File: src/rtl/mult_req_sequencer.sv
// Operand FIFO plus req/ack sequencer for the signed 16x16 multiplier.
// One multiplier transaction in flight; results leave on a valid/ready stream with a status code.
module mult_req_sequencer #(
    parameter int FIFO_DEPTH = 4,
    parameter int TIMEOUT    = 255
) (
    input  logic        clk,
    input  logic        rst,
    input  logic        in_valid,
    output logic        in_ready,
    input  logic [15:0] in_a,
    input  logic [15:0] in_b,
    input  logic [1:0]  in_par_inv,
    output logic [15:0] arg_a,
    output logic [15:0] arg_b,
    output logic        arg_a_parity,
    output logic        arg_b_parity,
    output logic        req,
    input  logic        ack,
    input  logic [31:0] result,
    input  logic        result_parity,
    input  logic        arg_parity_error,
    input  logic        result_rdy,
    output logic        res_valid,
    input  logic        res_ready,
    output logic [31:0] res_data,
    output logic [1:0]  res_status,
    output logic        busy
);
    localparam int AW = $clog2(FIFO_DEPTH);
    localparam int WW = $clog2(TIMEOUT + 1);
    localparam logic [AW:0] PTR_ONE = 1;
    localparam logic [WW-1:0] WD_ONE  = 1;
    localparam logic [WW-1:0] WD_LAST = WW'(TIMEOUT - 1);

    typedef enum logic [1:0] {IDLE, REQ, WAIT_RES, OUT} state_t;

    state_t         state_q;
    logic [33:0]    mem_q [FIFO_DEPTH];
    logic [AW:0]    wr_ptr_q, wr_ptr_d, rd_ptr_q, rd_ptr_d;
    logic           empty, full, push, pop;
    logic [33:0]    head;
    logic [WW-1:0]  wdog_q;
    logic [15:0]    arg_a_q, arg_b_q;
    logic           arg_a_par_q, arg_b_par_q, req_q, res_valid_q;
    logic [31:0]    res_data_q;
    logic [1:0]     res_status_q;
    logic [1:0]     cap_status;
    logic [31:0]    cap_data;

    // Extra pointer MSB separates full (MSBs differ) from empty (pointers equal).
    assign empty    = (wr_ptr_q == rd_ptr_q);
    assign full     = (wr_ptr_q[AW] != rd_ptr_q[AW]) && (wr_ptr_q[AW-1:0] == rd_ptr_q[AW-1:0]);
    assign in_ready = ~full;
    assign push     = in_valid & ~full;
    assign pop      = (state_q == IDLE) & ~empty;
    assign head     = mem_q[rd_ptr_q[AW-1:0]];
    assign wr_ptr_d = push ? wr_ptr_q + PTR_ONE : wr_ptr_q;
    assign rd_ptr_d = pop  ? rd_ptr_q + PTR_ONE : rd_ptr_q;

    always_ff @(posedge clk) begin
        if (push) mem_q[wr_ptr_q[AW-1:0]] <= {in_par_inv, in_b, in_a};
    end

    always_ff @(posedge clk or posedge rst) begin
        if (rst) begin
            wr_ptr_q <= '0;
            rd_ptr_q <= '0;
        end else begin
            wr_ptr_q <= wr_ptr_d;
            rd_ptr_q <= rd_ptr_d;
        end
    end

    // Arg parity error outranks a result parity mismatch.
    always_comb begin
        cap_status = 2'b00;
        cap_data   = result;
        if (arg_parity_error) begin
            cap_status = 2'b01;
            cap_data   = '0;
        end else if (result_parity != ^result) begin
            cap_status = 2'b10;
        end
    end

    always_ff @(posedge clk or posedge rst) begin
        if (rst) begin
            state_q      <= IDLE;
            wdog_q       <= '0;
            arg_a_q      <= '0;
            arg_b_q      <= '0;
            arg_a_par_q  <= 1'b0;
            arg_b_par_q  <= 1'b0;
            req_q        <= 1'b0;
            res_valid_q  <= 1'b0;
            res_data_q   <= '0;
            res_status_q <= '0;
        end else begin
            case (state_q)
                IDLE: begin
                    if (!empty) begin
                        arg_a_q     <= head[15:0];
                        arg_b_q     <= head[31:16];
                        arg_a_par_q <= ^head[15:0] ^ head[32];
                        arg_b_par_q <= ^head[31:16] ^ head[33];
                        req_q       <= 1'b1;
                        wdog_q      <= '0;
                        state_q     <= REQ;
                    end
                end
                REQ: begin
                    wdog_q <= wdog_q + WD_ONE;
                    if (wdog_q == WD_LAST) begin
                        req_q        <= 1'b0;
                        res_status_q <= 2'b11;
                        res_data_q   <= '0;
                        res_valid_q  <= 1'b1;
                        state_q      <= OUT;
                    end else if (ack) begin
                        req_q <= 1'b0;
                        if (result_rdy) begin
                            res_status_q <= cap_status;
                            res_data_q   <= cap_data;
                            res_valid_q  <= 1'b1;
                            state_q      <= OUT;
                        end else begin
                            state_q <= WAIT_RES;
                        end
                    end
                end
                WAIT_RES: begin
                    wdog_q <= wdog_q + WD_ONE;
                    if (wdog_q == WD_LAST) begin
                        res_status_q <= 2'b11;
                        res_data_q   <= '0;
                        res_valid_q  <= 1'b1;
                        state_q      <= OUT;
                    end else if (result_rdy) begin
                        res_status_q <= cap_status;
                        res_data_q   <= cap_data;
                        res_valid_q  <= 1'b1;
                        state_q      <= OUT;
                    end
                end
                OUT: begin
                    if (res_ready) begin
                        res_valid_q <= 1'b0;
                        state_q     <= IDLE;
                    end
                end
                default: state_q <= IDLE;
            endcase
        end
    end

    assign arg_a        = arg_a_q;
    assign arg_b        = arg_b_q;
    assign arg_a_parity = arg_a_par_q;
    assign arg_b_parity = arg_b_par_q;
    assign req          = req_q;
    assign res_valid    = res_valid_q;
    assign res_data     = res_data_q;
    assign res_status   = res_status_q;
    assign busy         = (state_q != IDLE) | ~empty;

endmodule

File: config.mk
export PLATFORM = asap7
export DESIGN_NAME = mult_req_sequencer
export DESIGN_NICKNAME = d
export VERILOG_FILES = /design/src/rtl/mult_req_sequencer.sv
export SDC_FILE = /design/constraint.sdc
export NUM_CORES = 1
export LEC_CHECK = 0
export ABC_CLOCK_PERIOD_IN_PS = 340
export BUFFER_PORTS_ARGS = -buffer_cell BUFx4_ASAP7_75t_R
export CORE_AREA = 2 2 20.9 21.1
export CORNER = TC
export DETAILED_ROUTE_END_ITERATION = 7
export DIE_AREA = 0 0 22.9 23.1
export PLACE_DENSITY = 0.68
export SKIP_CTS_REPAIR_TIMING = 1
export SLEW_MARGIN = 0
export SYNTH_ARGS = -nofsm -noshare
export SYNTH_HDL_FRONTEND = slang
export SYNTH_SLANG_ARGS = --single-unit
File: constraint.sdc
# times in ps, capacitances in fF
create_clock -name clk -period 340 [get_ports clk]
set_input_delay 0 -clock clk [delete_from_list [all_inputs] [get_ports clk]]
set_output_delay 0 -clock clk [all_outputs]
set_load 1 [all_outputs]
==> impl_metrics.tcl, run 1 <==
set metrics [dict create \
    status "finished, violations left" \
    violations "negative hold slack, negative setup slack" \
    power_density_nw_per_um2 24700 \
    ys_warn_count 1 \
    rsz0062_at_grt "yes" \
    ff2ff_path_depth 10 \
    diodes 0 \
    cts_tree "built" \
    fin_skew_ps 7.11 \
    ios 146 \
    grt_pass1_vias 9349 \
    vias_per_cell 6.66 \
    avgSynthCellArea_um2 0.143 \
    r2r_start "rd_ptr_q[0]" \
    final_cell_mix "325 x BUFx2, 159 x AO21x1, 149 x BUFx4" \
    die_w_um 22.9 \
    numCtsBuffers 27 \
    worst_hold_path.num_cells 4 \
    area_delta_synth_final_pct 44.6 \
    grt_overflow_total 0 \
    crit_required_ps 431 \
    rows 70 \
    root_buffer "BUFx4" \
    h-tree-depth 1 \
    dpl.hpwl_um 2420 \
    grt_pass1_wl_um 5050 \
    async_flop_share 0.387 \
    multi_input_area_um2 78.1 \
    cts_num_sinks 222 \
    start_kind "register" \
    maxCapViolations 0 \
    setup_tns_ps -3411 \
    cpMostUsedCell "OA211x2" \
    clk_pin_slew_ps 17 \
    chipHeight_um 23.1 \
    dr.pass1.iters 3 \
    max_stage_delay_ps 69 \
    initial_utilization 0.444 \
    wl_um 4140 \
    drcViolationCount 0 \
    vias 12751 \
    slew_headroom 0.649 \
    timing.fmax_mhz 2490 \
    period_share 1.18 \
    period_minus_slack_ps 402 \
    grtUsageTotal 0.0722 \
    netlist_area_um2 158 \
    hp-class "in2reg" \
    port_buffers 145 \
    coreArea_um2 356 \
    tightest_slew_ps 112 \
    die_area_um2 529 \
    ant_nets 0 \
    end_kind "register" \
    seq_area_um2 72.3 \
    slew_viol_final 0 \
    insertion_delay_ps 101 \
    setup_violations 144 \
    final_cell_count_no_fill 1915 \
    path_cells "BUFx6f > BUFx12f > AND2x2 > AO211x2 > OA211x2 > OR4x1 > OA211x2 > OR3x1 > AO221x1 > OA211x2" \
    clk_path_buf_depth 3 \
    ys.flop_type "DFFHQNx1" \
    first_iter_violations 193 \
    synth.ff_latch_count 222 \
    drive_gt1_frac 0.511 \
    fin_hold_ws_ps -36.1 \
    seq_area_frac_synth 0.457 \
    cellLeakagePower_nw 198 \
    grt_max_degree 49 \
    synth_cell_type_count 33 \
    path_class "reg2reg" \
    critPathLaunch "rd_ptr_q[0]" \
    final_common_cell "BUFx2" \
    wire_per_inst_um 2.16 \
    arrival_ps 492 \
    place.gp.congestion 0.560 \
    setup_slack_ps -61.8 \
    placedCellCount 1497 \
    nNetsFinal 1829 \
    peakVddDrop_v 0.00760 \
    fill_cells 1658 \
    worstHoldStart "result[9]" \
    slowest_stage "DFFASRHQNx1" \
    worstPathMaxFanout 6 \
    hold_violations 14 \
    synthCells 1108 \
]
## cell families after synthesis
| family | synth area share |
|---|---|
| AO/OA/AOI/OAI | 0.258 |
| XOR/XNOR | 0.0507 |
| buffers and inverters | 0.0683 |
| flip-flops | 0.457 |
| other | 0.000276 |
| AND/OR/NAND/NOR | 0.166 |
## Yosys cell counts (all sizes together) (9+ instances only)
cell type / number / area share
AO21: 159 / 0.088
NOR2: 141 / 0.078
DFFHQN: 136 / 0.25
INV: 117 / 0.032
DFFASRHQN: 86 / 0.21
BUF: 71 / 0.036
NAND2: 45 / 0.025
OA211: 41 / 0.030
XNOR2: 41 / 0.042
OA21: 36 / 0.023
AND2: 34 / 0.019
AO22: 33 / 0.027
OR2: 31 / 0.017
AO211: 27 / 0.040
OAI21: 24 / 0.018
OR3: 19 / 0.011
AOI211: 16 / 0.018
AND3: 10 / 0.0055
XOR2: 9 / 0.0091
## through the flow
stage / hold slack (ps) / cell area [µm²] / setup slack (ps) / utilization / power (mW)
after floorplan: 6.74 / 163 / -27.6 / - / 3.86
after global placement: 32.6 / 185 / -49.1 / 0.520 / 4.52
after detailed placement: 33.0 / 185 / -55.6 / 0.520 / 4.55
after CTS: -77.5 / 192 / -63.7 / 0.540 / 5.20
after global routing: -43.6 / 229 / -70.7 / 0.642 / 5.84
final: -36.1 / 229 / -61.8 / 0.642 / 5.65
## area by class of cell
class / instances / share of cell area
clock inverters: 4 / 0.00115
tie cells: 86 / 0.0164
well taps: 140 / 0.0178
inverters: 117 / 0.0226
flip-flops and latches: 222 / 0.316
repair buffers: 601 / 0.255
multi-input cells: 700 / 0.341
clock buffers: 45 / 0.0298
## worst max-delay path: cells and delay by family, from the launching register on
kind / cells / cell delay, ps
AOI/OAI and AO/OA: 5 / 175
and+or+nand+nor: 3 / 94
DFF: 1 / 69
buffers and inverters: 2 / 51
## state kept, by name, indices dropped and copies added (netlist names)
name	count
arg_a_parity	1
arg_a	16
rd_ptr_q	3
wdog_q	8
arg_b_parity	1
mem_q	136
res_data	32
wr_ptr_q	3
state_q	2
res_status	2
req	1
res_valid	1
arg_b	16
## final timing paths
path	end	slack, ps
min in group asynchronous	res_data[29]	19
worst max-delay path	arg_a_parity	-62
worst max register to register	arg_a_parity	-62
worst min register to register	res_valid	58
max in group asynchronous	arg_a[11]	268
worst min-delay path	res_data[9]	-36
## metal layers
metal / track usage / wire [µm] / vias to the layer above
M5: 0.0166 / 88 / 0
M6: 0 / 0 / 0
M3: 0.127 / 1930 / 795
M4: 0.0222 / 432 / 80
M7: 0 / 0 / -
M1: - / - / 4899
M2: 0.188 / 1690 / 6977
## power by group
| part | switching, mW | internal (mW) |
|---|---|---|
| clock | 0.280 | 0.375 |
| sequential | 0.271 | 1.41 |
| combinational | 1.43 | 1.88 |
Power figures use the tool's default switching activity.
==> run 2: changes to the inputs <==
--- a/config.mk
+++ b/config.mk
@@ -11,6 +11,7 @@
 export CORNER = TC
 export DETAILED_ROUTE_END_ITERATION = 7
 export DIE_AREA = 0 0 22.9 23.1
+export GPL_TIMING_DRIVEN = 0
 export PLACE_DENSITY = 0.68
 export SKIP_CTS_REPAIR_TIMING = 1
 export SLEW_MARGIN = 0
==> run 2 against run 1 <==
Compared with the run above: the run still ends with negative hold slack, negative setup slack unresolved; first-iteration DRC count is 7.8% higher; final cell count is 1.9% lower; global-route usage is 1.2 points higher; clock skew is 0.33 ps lower; count of clock-buffer cells in the layout is 2 higher; sequential share of layout area is 1.4 points higher; flip-flop and latch count stayed put; power is 6.1% lower; critical path type unchanged.
==> impl_metrics.tcl, run 2 (synthesis results as in run 1) <==
set metrics [dict create \
    r2r_slack_ps -64 \
    fin_hold_ws_ps -36.1 \
    cts_tree "built" \
    period_minus_slack_ps 404 \
    grt_pass1_wl_um 5650 \
    min_to "res_data[18]" \
    worstHoldStart "result[18]" \
    hold_violations 15 \
    period_share 1.19 \
    worst_hold_path.num_cells 4 \
    final_util 0.615 \
    worstPathMaxFanout 10 \
    diodes 0 \
    cpMostUsedCell "OA211x2" \
    status "finished, violations left" \
    dr.pass1.iters 4 \
    rsz0062_at_grt "yes" \
    initial_utilization 0.444 \
    power.switching_mw 1.90 \
    root_buffer "BUFx4" \
    path_class "reg2reg" \
    maxUsedRoutingLayer "M5" \
    ant_nets 0 \
    place.gp.congestion 0.585 \
    drive_gt1_frac 0.487 \
    grt_max_degree 45 \
    slew_headroom 0.391 \
    wl_m2_um 1660 \
    violations "negative hold slack, negative setup slack" \
    die_area_um2 529 \
    numCtsBuffers 27 \
    cts_num_sinks 222 \
    maxCapViolations 0 \
    path_cells "BUFx6f > BUFx3 > BUFx4f > OA211x2 > OR3x1 > OA211x2 > OR3x1 > AO221x1 > OA211x2" \
    setup_tns_ps -2477 \
    power.total_mw 5.30 \
    r2r_end "arg_a_parity" \
    slew_viol_final 0 \
    switching_share 0.358 \
    power_density_nw_per_um2 24200 \
    grt_pass1_vias 9635 \
    tightest_slew_ps 195 \
    final_cell_mix "336 x BUFx2, 159 x AO21x1, 148 x BUFx4" \
    r2r_start "rd_ptr_q[0]" \
    grt_overflow_total 0 \
    slowest_stage "DFFASRHQNx1" \
    grtUsageTotal 0.0838 \
    intPower_mw 3.41 \
    ios 146 \
    crit_required_ps 432 \
    hp-class "in2reg" \
    final_common_cell "BUFx2" \
    fin_skew_ps 6.79 \
    setup_slack_ps -63.5 \
    h-tree-depth 1 \
    m3_length_um 1980 \
    pwr-share-comb 0.560 \
    largest_reg_flops 136 \
    peakVddDrop_v 0.00633 \
    setup_violations 151 \
    wl_um 4180 \
    vias 12526 \
    drcViolationCount 0 \
    arrival_ps 496 \
    place_worst_setup_slack_ps -76.2 \
    port_buffers 145 \
    chipHeight_um 23.1 \
    max_stage_delay_ps 70 \
    clockPowerShare 0.126 \
    first_iter_violations 208 \
    vias_per_cell 6.67 \
    timing.fmax_mhz 2480 \
    nNetsFinal 1791 \
    end_kind "register" \
    die_w_um 22.9 \
    wl_m4_um 439 \
    clk_path_buf_depth 3 \
    clk_pin_slew_ps 17 \
    fill_cells 1789 \
    pwr-share-seq 0.313 \
    wire_per_inst_um 2.23 \
    area_delta_synth_final_pct 38.5 \
    dpl.hpwl_um 2840 \
    rows 70 \
    ff2ff_path_depth 9 \
    start_kind "register" \
    coreArea_um2 356 \
    insertion_delay_ps 100 \
    cellLeakagePower_nw 179 \
]
-- run 2: cell type report --
cell class	instances	area, µm²	share of cell area
Timing Repair Buffer	498	41.9	0.191
Clock inverter	3	0.233	0.00106
Sequential cell	222	72.3	0.330
Clock buffer	47	7.07	0.0323
Multi-Input combinational cell	697	75.9	0.346
Inverter	117	5.18	0.0236
Buffer	68	8.79	0.0401
Tap cell	140	4.08	0.0186
Tie cell	86	3.76	0.0172
-- run 2: power by group through the flow --
stage	clock network (mW)	logic (mW)	registers, mW
after floorplan	0	2.20	1.66
after global placement	0	2.69	1.68
after detailed placement	0	2.71	1.69
after CTS	0.675	2.72	1.66
after global routing	0.702	3.10	1.68
final	0.671	2.97	1.66
-- run 2: how the worst max path moves through the flow --
stage	startpoint	cells past startpoint	slack [ps]	end
after floorplan	rd_ptr_q[1]	9	-28	arg_a_parity
after global placement	rd_ptr_q[1]	10	-73	arg_b_parity
after detailed placement	rd_ptr_q[1]	10	-76	arg_b_parity
after CTS	rd_ptr_q[1]	10	-82	arg_b_parity
after global routing	rd_ptr_q[0]	10	-69	arg_a_parity
final	rd_ptr_q[0]	9	-64	arg_a_parity
-- run 2: metal layers --
metal | GRT usage | vias up
M1 | - | 4820
M2 | 0.209 | 6864
M3 | 0.160 | 745
M4 | 0.0236 | 97
M5 | 0.0160 | 0
M6 | 0 | 0
M7 | 0 | -
-- run 2: stage by stage --
stage	cell area (µm²)	std cells
global route	219	1878
CTS	189	1529
floorplan	163	1193
detailed placement	182	1479
finish	219	1878
global placement	182	1478
-- run 2: worst max-delay path: cells and delay by family (launching register included) --
family          cells  cell delay (ps)
compound gates      4              148
flops               1               70
simple gates        2               69
buf+inv             3               96
==> run 3: changes to the inputs <==
--- a/config.mk
+++ b/config.mk
@@ -13,8 +13,10 @@
 export DIE_AREA = 0 0 22.9 23.1
 export GPL_TIMING_DRIVEN = 0
 export PLACE_DENSITY = 0.68
+export REMOVE_ABC_BUFFERS = 1
 export SKIP_CTS_REPAIR_TIMING = 1
-export SLEW_MARGIN = 0
+export SKIP_LAST_GASP = 1
+export SLEW_MARGIN = 30
 export SYNTH_ARGS = -nofsm -noshare
 export SYNTH_HDL_FRONTEND = slang
 export SYNTH_SLANG_ARGS = --single-unit
==> run 3 against run 2 <==
Compared with the run above: the flow still finishes with violations (negative hold slack, negative setup slack); critical path depth grew 3; first-iteration DRC count grew 12%; core utilization grew 2.4 points; maximum frequency shrank 4.6%; clock power is essentially flat; clock skew grew 1.0 ps; hold slack gained 2.4 ps; via count shrank 1.3%; routed wire length shrank 6.1%; setup slack lost 20 ps; critical path type unchanged.
==> impl_metrics.tcl, run 3 (synthesis results as in run 1) <==
set metrics [dict create \
    status "finished, violations left" \
    violations "negative hold slack, negative setup slack" \
    hold_violations 11 \
    final_cell_mix "327 x BUFx2, 159 x AO21x1, 148 x BUFx4" \
    dpl.hpwl_um 2410 \
    grt_pass1_vias 9365 \
    port_buffers 145 \
    tightest_slew_ps 156 \
    fin_hold_ws_ps -33.7 \
    maxCapViolations 0 \
    grt_max_degree 37 \
    cellLeakagePower_nw 195 \
    initial_utilization 0.444 \
    ant_nets 0 \
    drive_gt1_frac 0.505 \
    rsz0062_at_grt "yes" \
    period_minus_slack_ps 423 \
    place.gp.congestion 0.542 \
    pwr-share-comb 0.574 \
    wl_m4_um 396 \
    wl_m2_um 1570 \
    root_buffer "BUFx4" \
    rows 70 \
    diodes 0 \
    ios 146 \
    pwr-share-seq 0.303 \
    vias_per_cell 6.47 \
    clk_pin_slew_ps 16 \
    power_density_nw_per_um2 24200 \
    die_w_um 22.9 \
    wl_um 3930 \
    slew_headroom 0.514 \
    wire_per_inst_um 2.06 \
    dpl_cell_area_um2 184 \
    final_cell_count_no_fill 1910 \
    intPower_mw 3.60 \
    dr.pass1.iters 4 \
    setup_slack_ps -83.0 \
    slew_viol_final 0 \
    insertion_delay_ps 99 \
    final_common_cell "BUFx2" \
    peakVddDrop_v 0.00763 \
    coreArea_um2 356 \
    chipHeight_um 23.1 \
    cts_num_sinks 222 \
    vias 12365 \
    power.total_mw 5.52 \
    drcViolationCount 0 \
    m3_length_um 1850 \
    clk_path_buf_depth 3 \
    clockPowerShare 0.122 \
    worstPathMaxFanout 7 \
    largest_reg_flops 136 \
    nNetsFinal 1822 \
    first_iter_violations 233 \
    period_share 1.24 \
    cts_tree "built" \
    grtUsageTotal 0.0723 \
    start_kind "register" \
    setup_tns_ps -3159 \
    placedCellCount 1457 \
    hp-class "in2reg" \
    numCtsBuffers 28 \
    crit_required_ps 431 \
    timing.fmax_mhz 2360 \
    switching_share 0.348 \
    die_area_um2 529 \
    power.switching_mw 1.92 \
    area_delta_synth_final_pct 43.9 \
    grt_pass1_wl_um 5060 \
    setup_violations 161 \
    path_class "reg2reg" \
    h-tree-depth 1 \
    fin_skew_ps 7.83 \
    end_kind "register" \
    arrival_ps 514 \
    final_area_um2 228 \
    grt_overflow_total 0 \
]
==> run 3: cell count changes in the layout (fill, tap and decap cells not counted), sizes merged <==
cell     change
CKINVDC      +1
AND4         +1
BUF         +32
INV          -2
==> run 3: stage by stage <==
stage	worst slack [ps]	utilization
finish	-83.0	0.640
global route	-91.1	0.640
CTS	-152	0.537
detailed placement	-147	0.516
global placement	-849	0.492
floorplan	-615	-
==> run 3: path summary, 6_finish.rpt <==
| path | startpoint | end | slack [ps] | depth (start not counted) |
|---|---|---|---|---|
| max | rd_ptr_q[0] | arg_a_parity | -83 | 12 |
| min in group asynchronous | rst | res_data[22] | 10 | 6 |
| max in group asynchronous | rst | arg_a[11] | 231 | 7 |
| max reg2reg | rd_ptr_q[0] | arg_a_parity | -83 | 12 |
| min | result[27] | res_data[27] | -34 | 4 |
| min reg2reg | res_status[1] | res_status[1] | 59 | 1 |
==> run 3: layer usage <==
metal  GRT usage  up-vias  part of all wire
M1             -     4885                 -
M2         0.181     6704              0.40
M3         0.132      681              0.47
M4        0.0258       95              0.10
M5        0.0148        0             0.028
M6             0        0                 0
M7             0        -                 0
==> run 3: area by class of cell <==
cell class	instances	area (µm²)
multi-input cells	698	77.2
well taps	140	4.08
clock inverters	2	0.146
fillers	1690	128
flip-flops and latches	222	72.3
inverters	117	5.54
tie cells	86	3.76
repair buffers	595	57.5
clock buffers	50	7.30
==> run 3: power groups by stage <==
| stage | Sequential [mW] | Combinational (mW) | Clock [mW] |
|---|---|---|---|
| after floorplan | 1.73 | 2.02 | 0 |
| after global placement | 1.74 | 2.33 | 0 |
| after detailed placement | 1.69 | 2.72 | 0 |
| after CTS | 1.67 | 2.73 | 0.683 |
| after global routing | 1.70 | 3.31 | 0.713 |
| final | 1.67 | 3.17 | 0.674 |
==> run 3: critical path, cell delays in order (launching register included) <==
cell and delay (ps):
DFFASRHQNx1 65, BUFx6f 26, BUFx12f 18, BUFx12f 18, BUFx12f 17, AND2x4 20
AO211x2 26, OA211x2 41, OR4x1 40, OA211x2 42, OR3x1 33, AO221x1 30
OA211x2 35
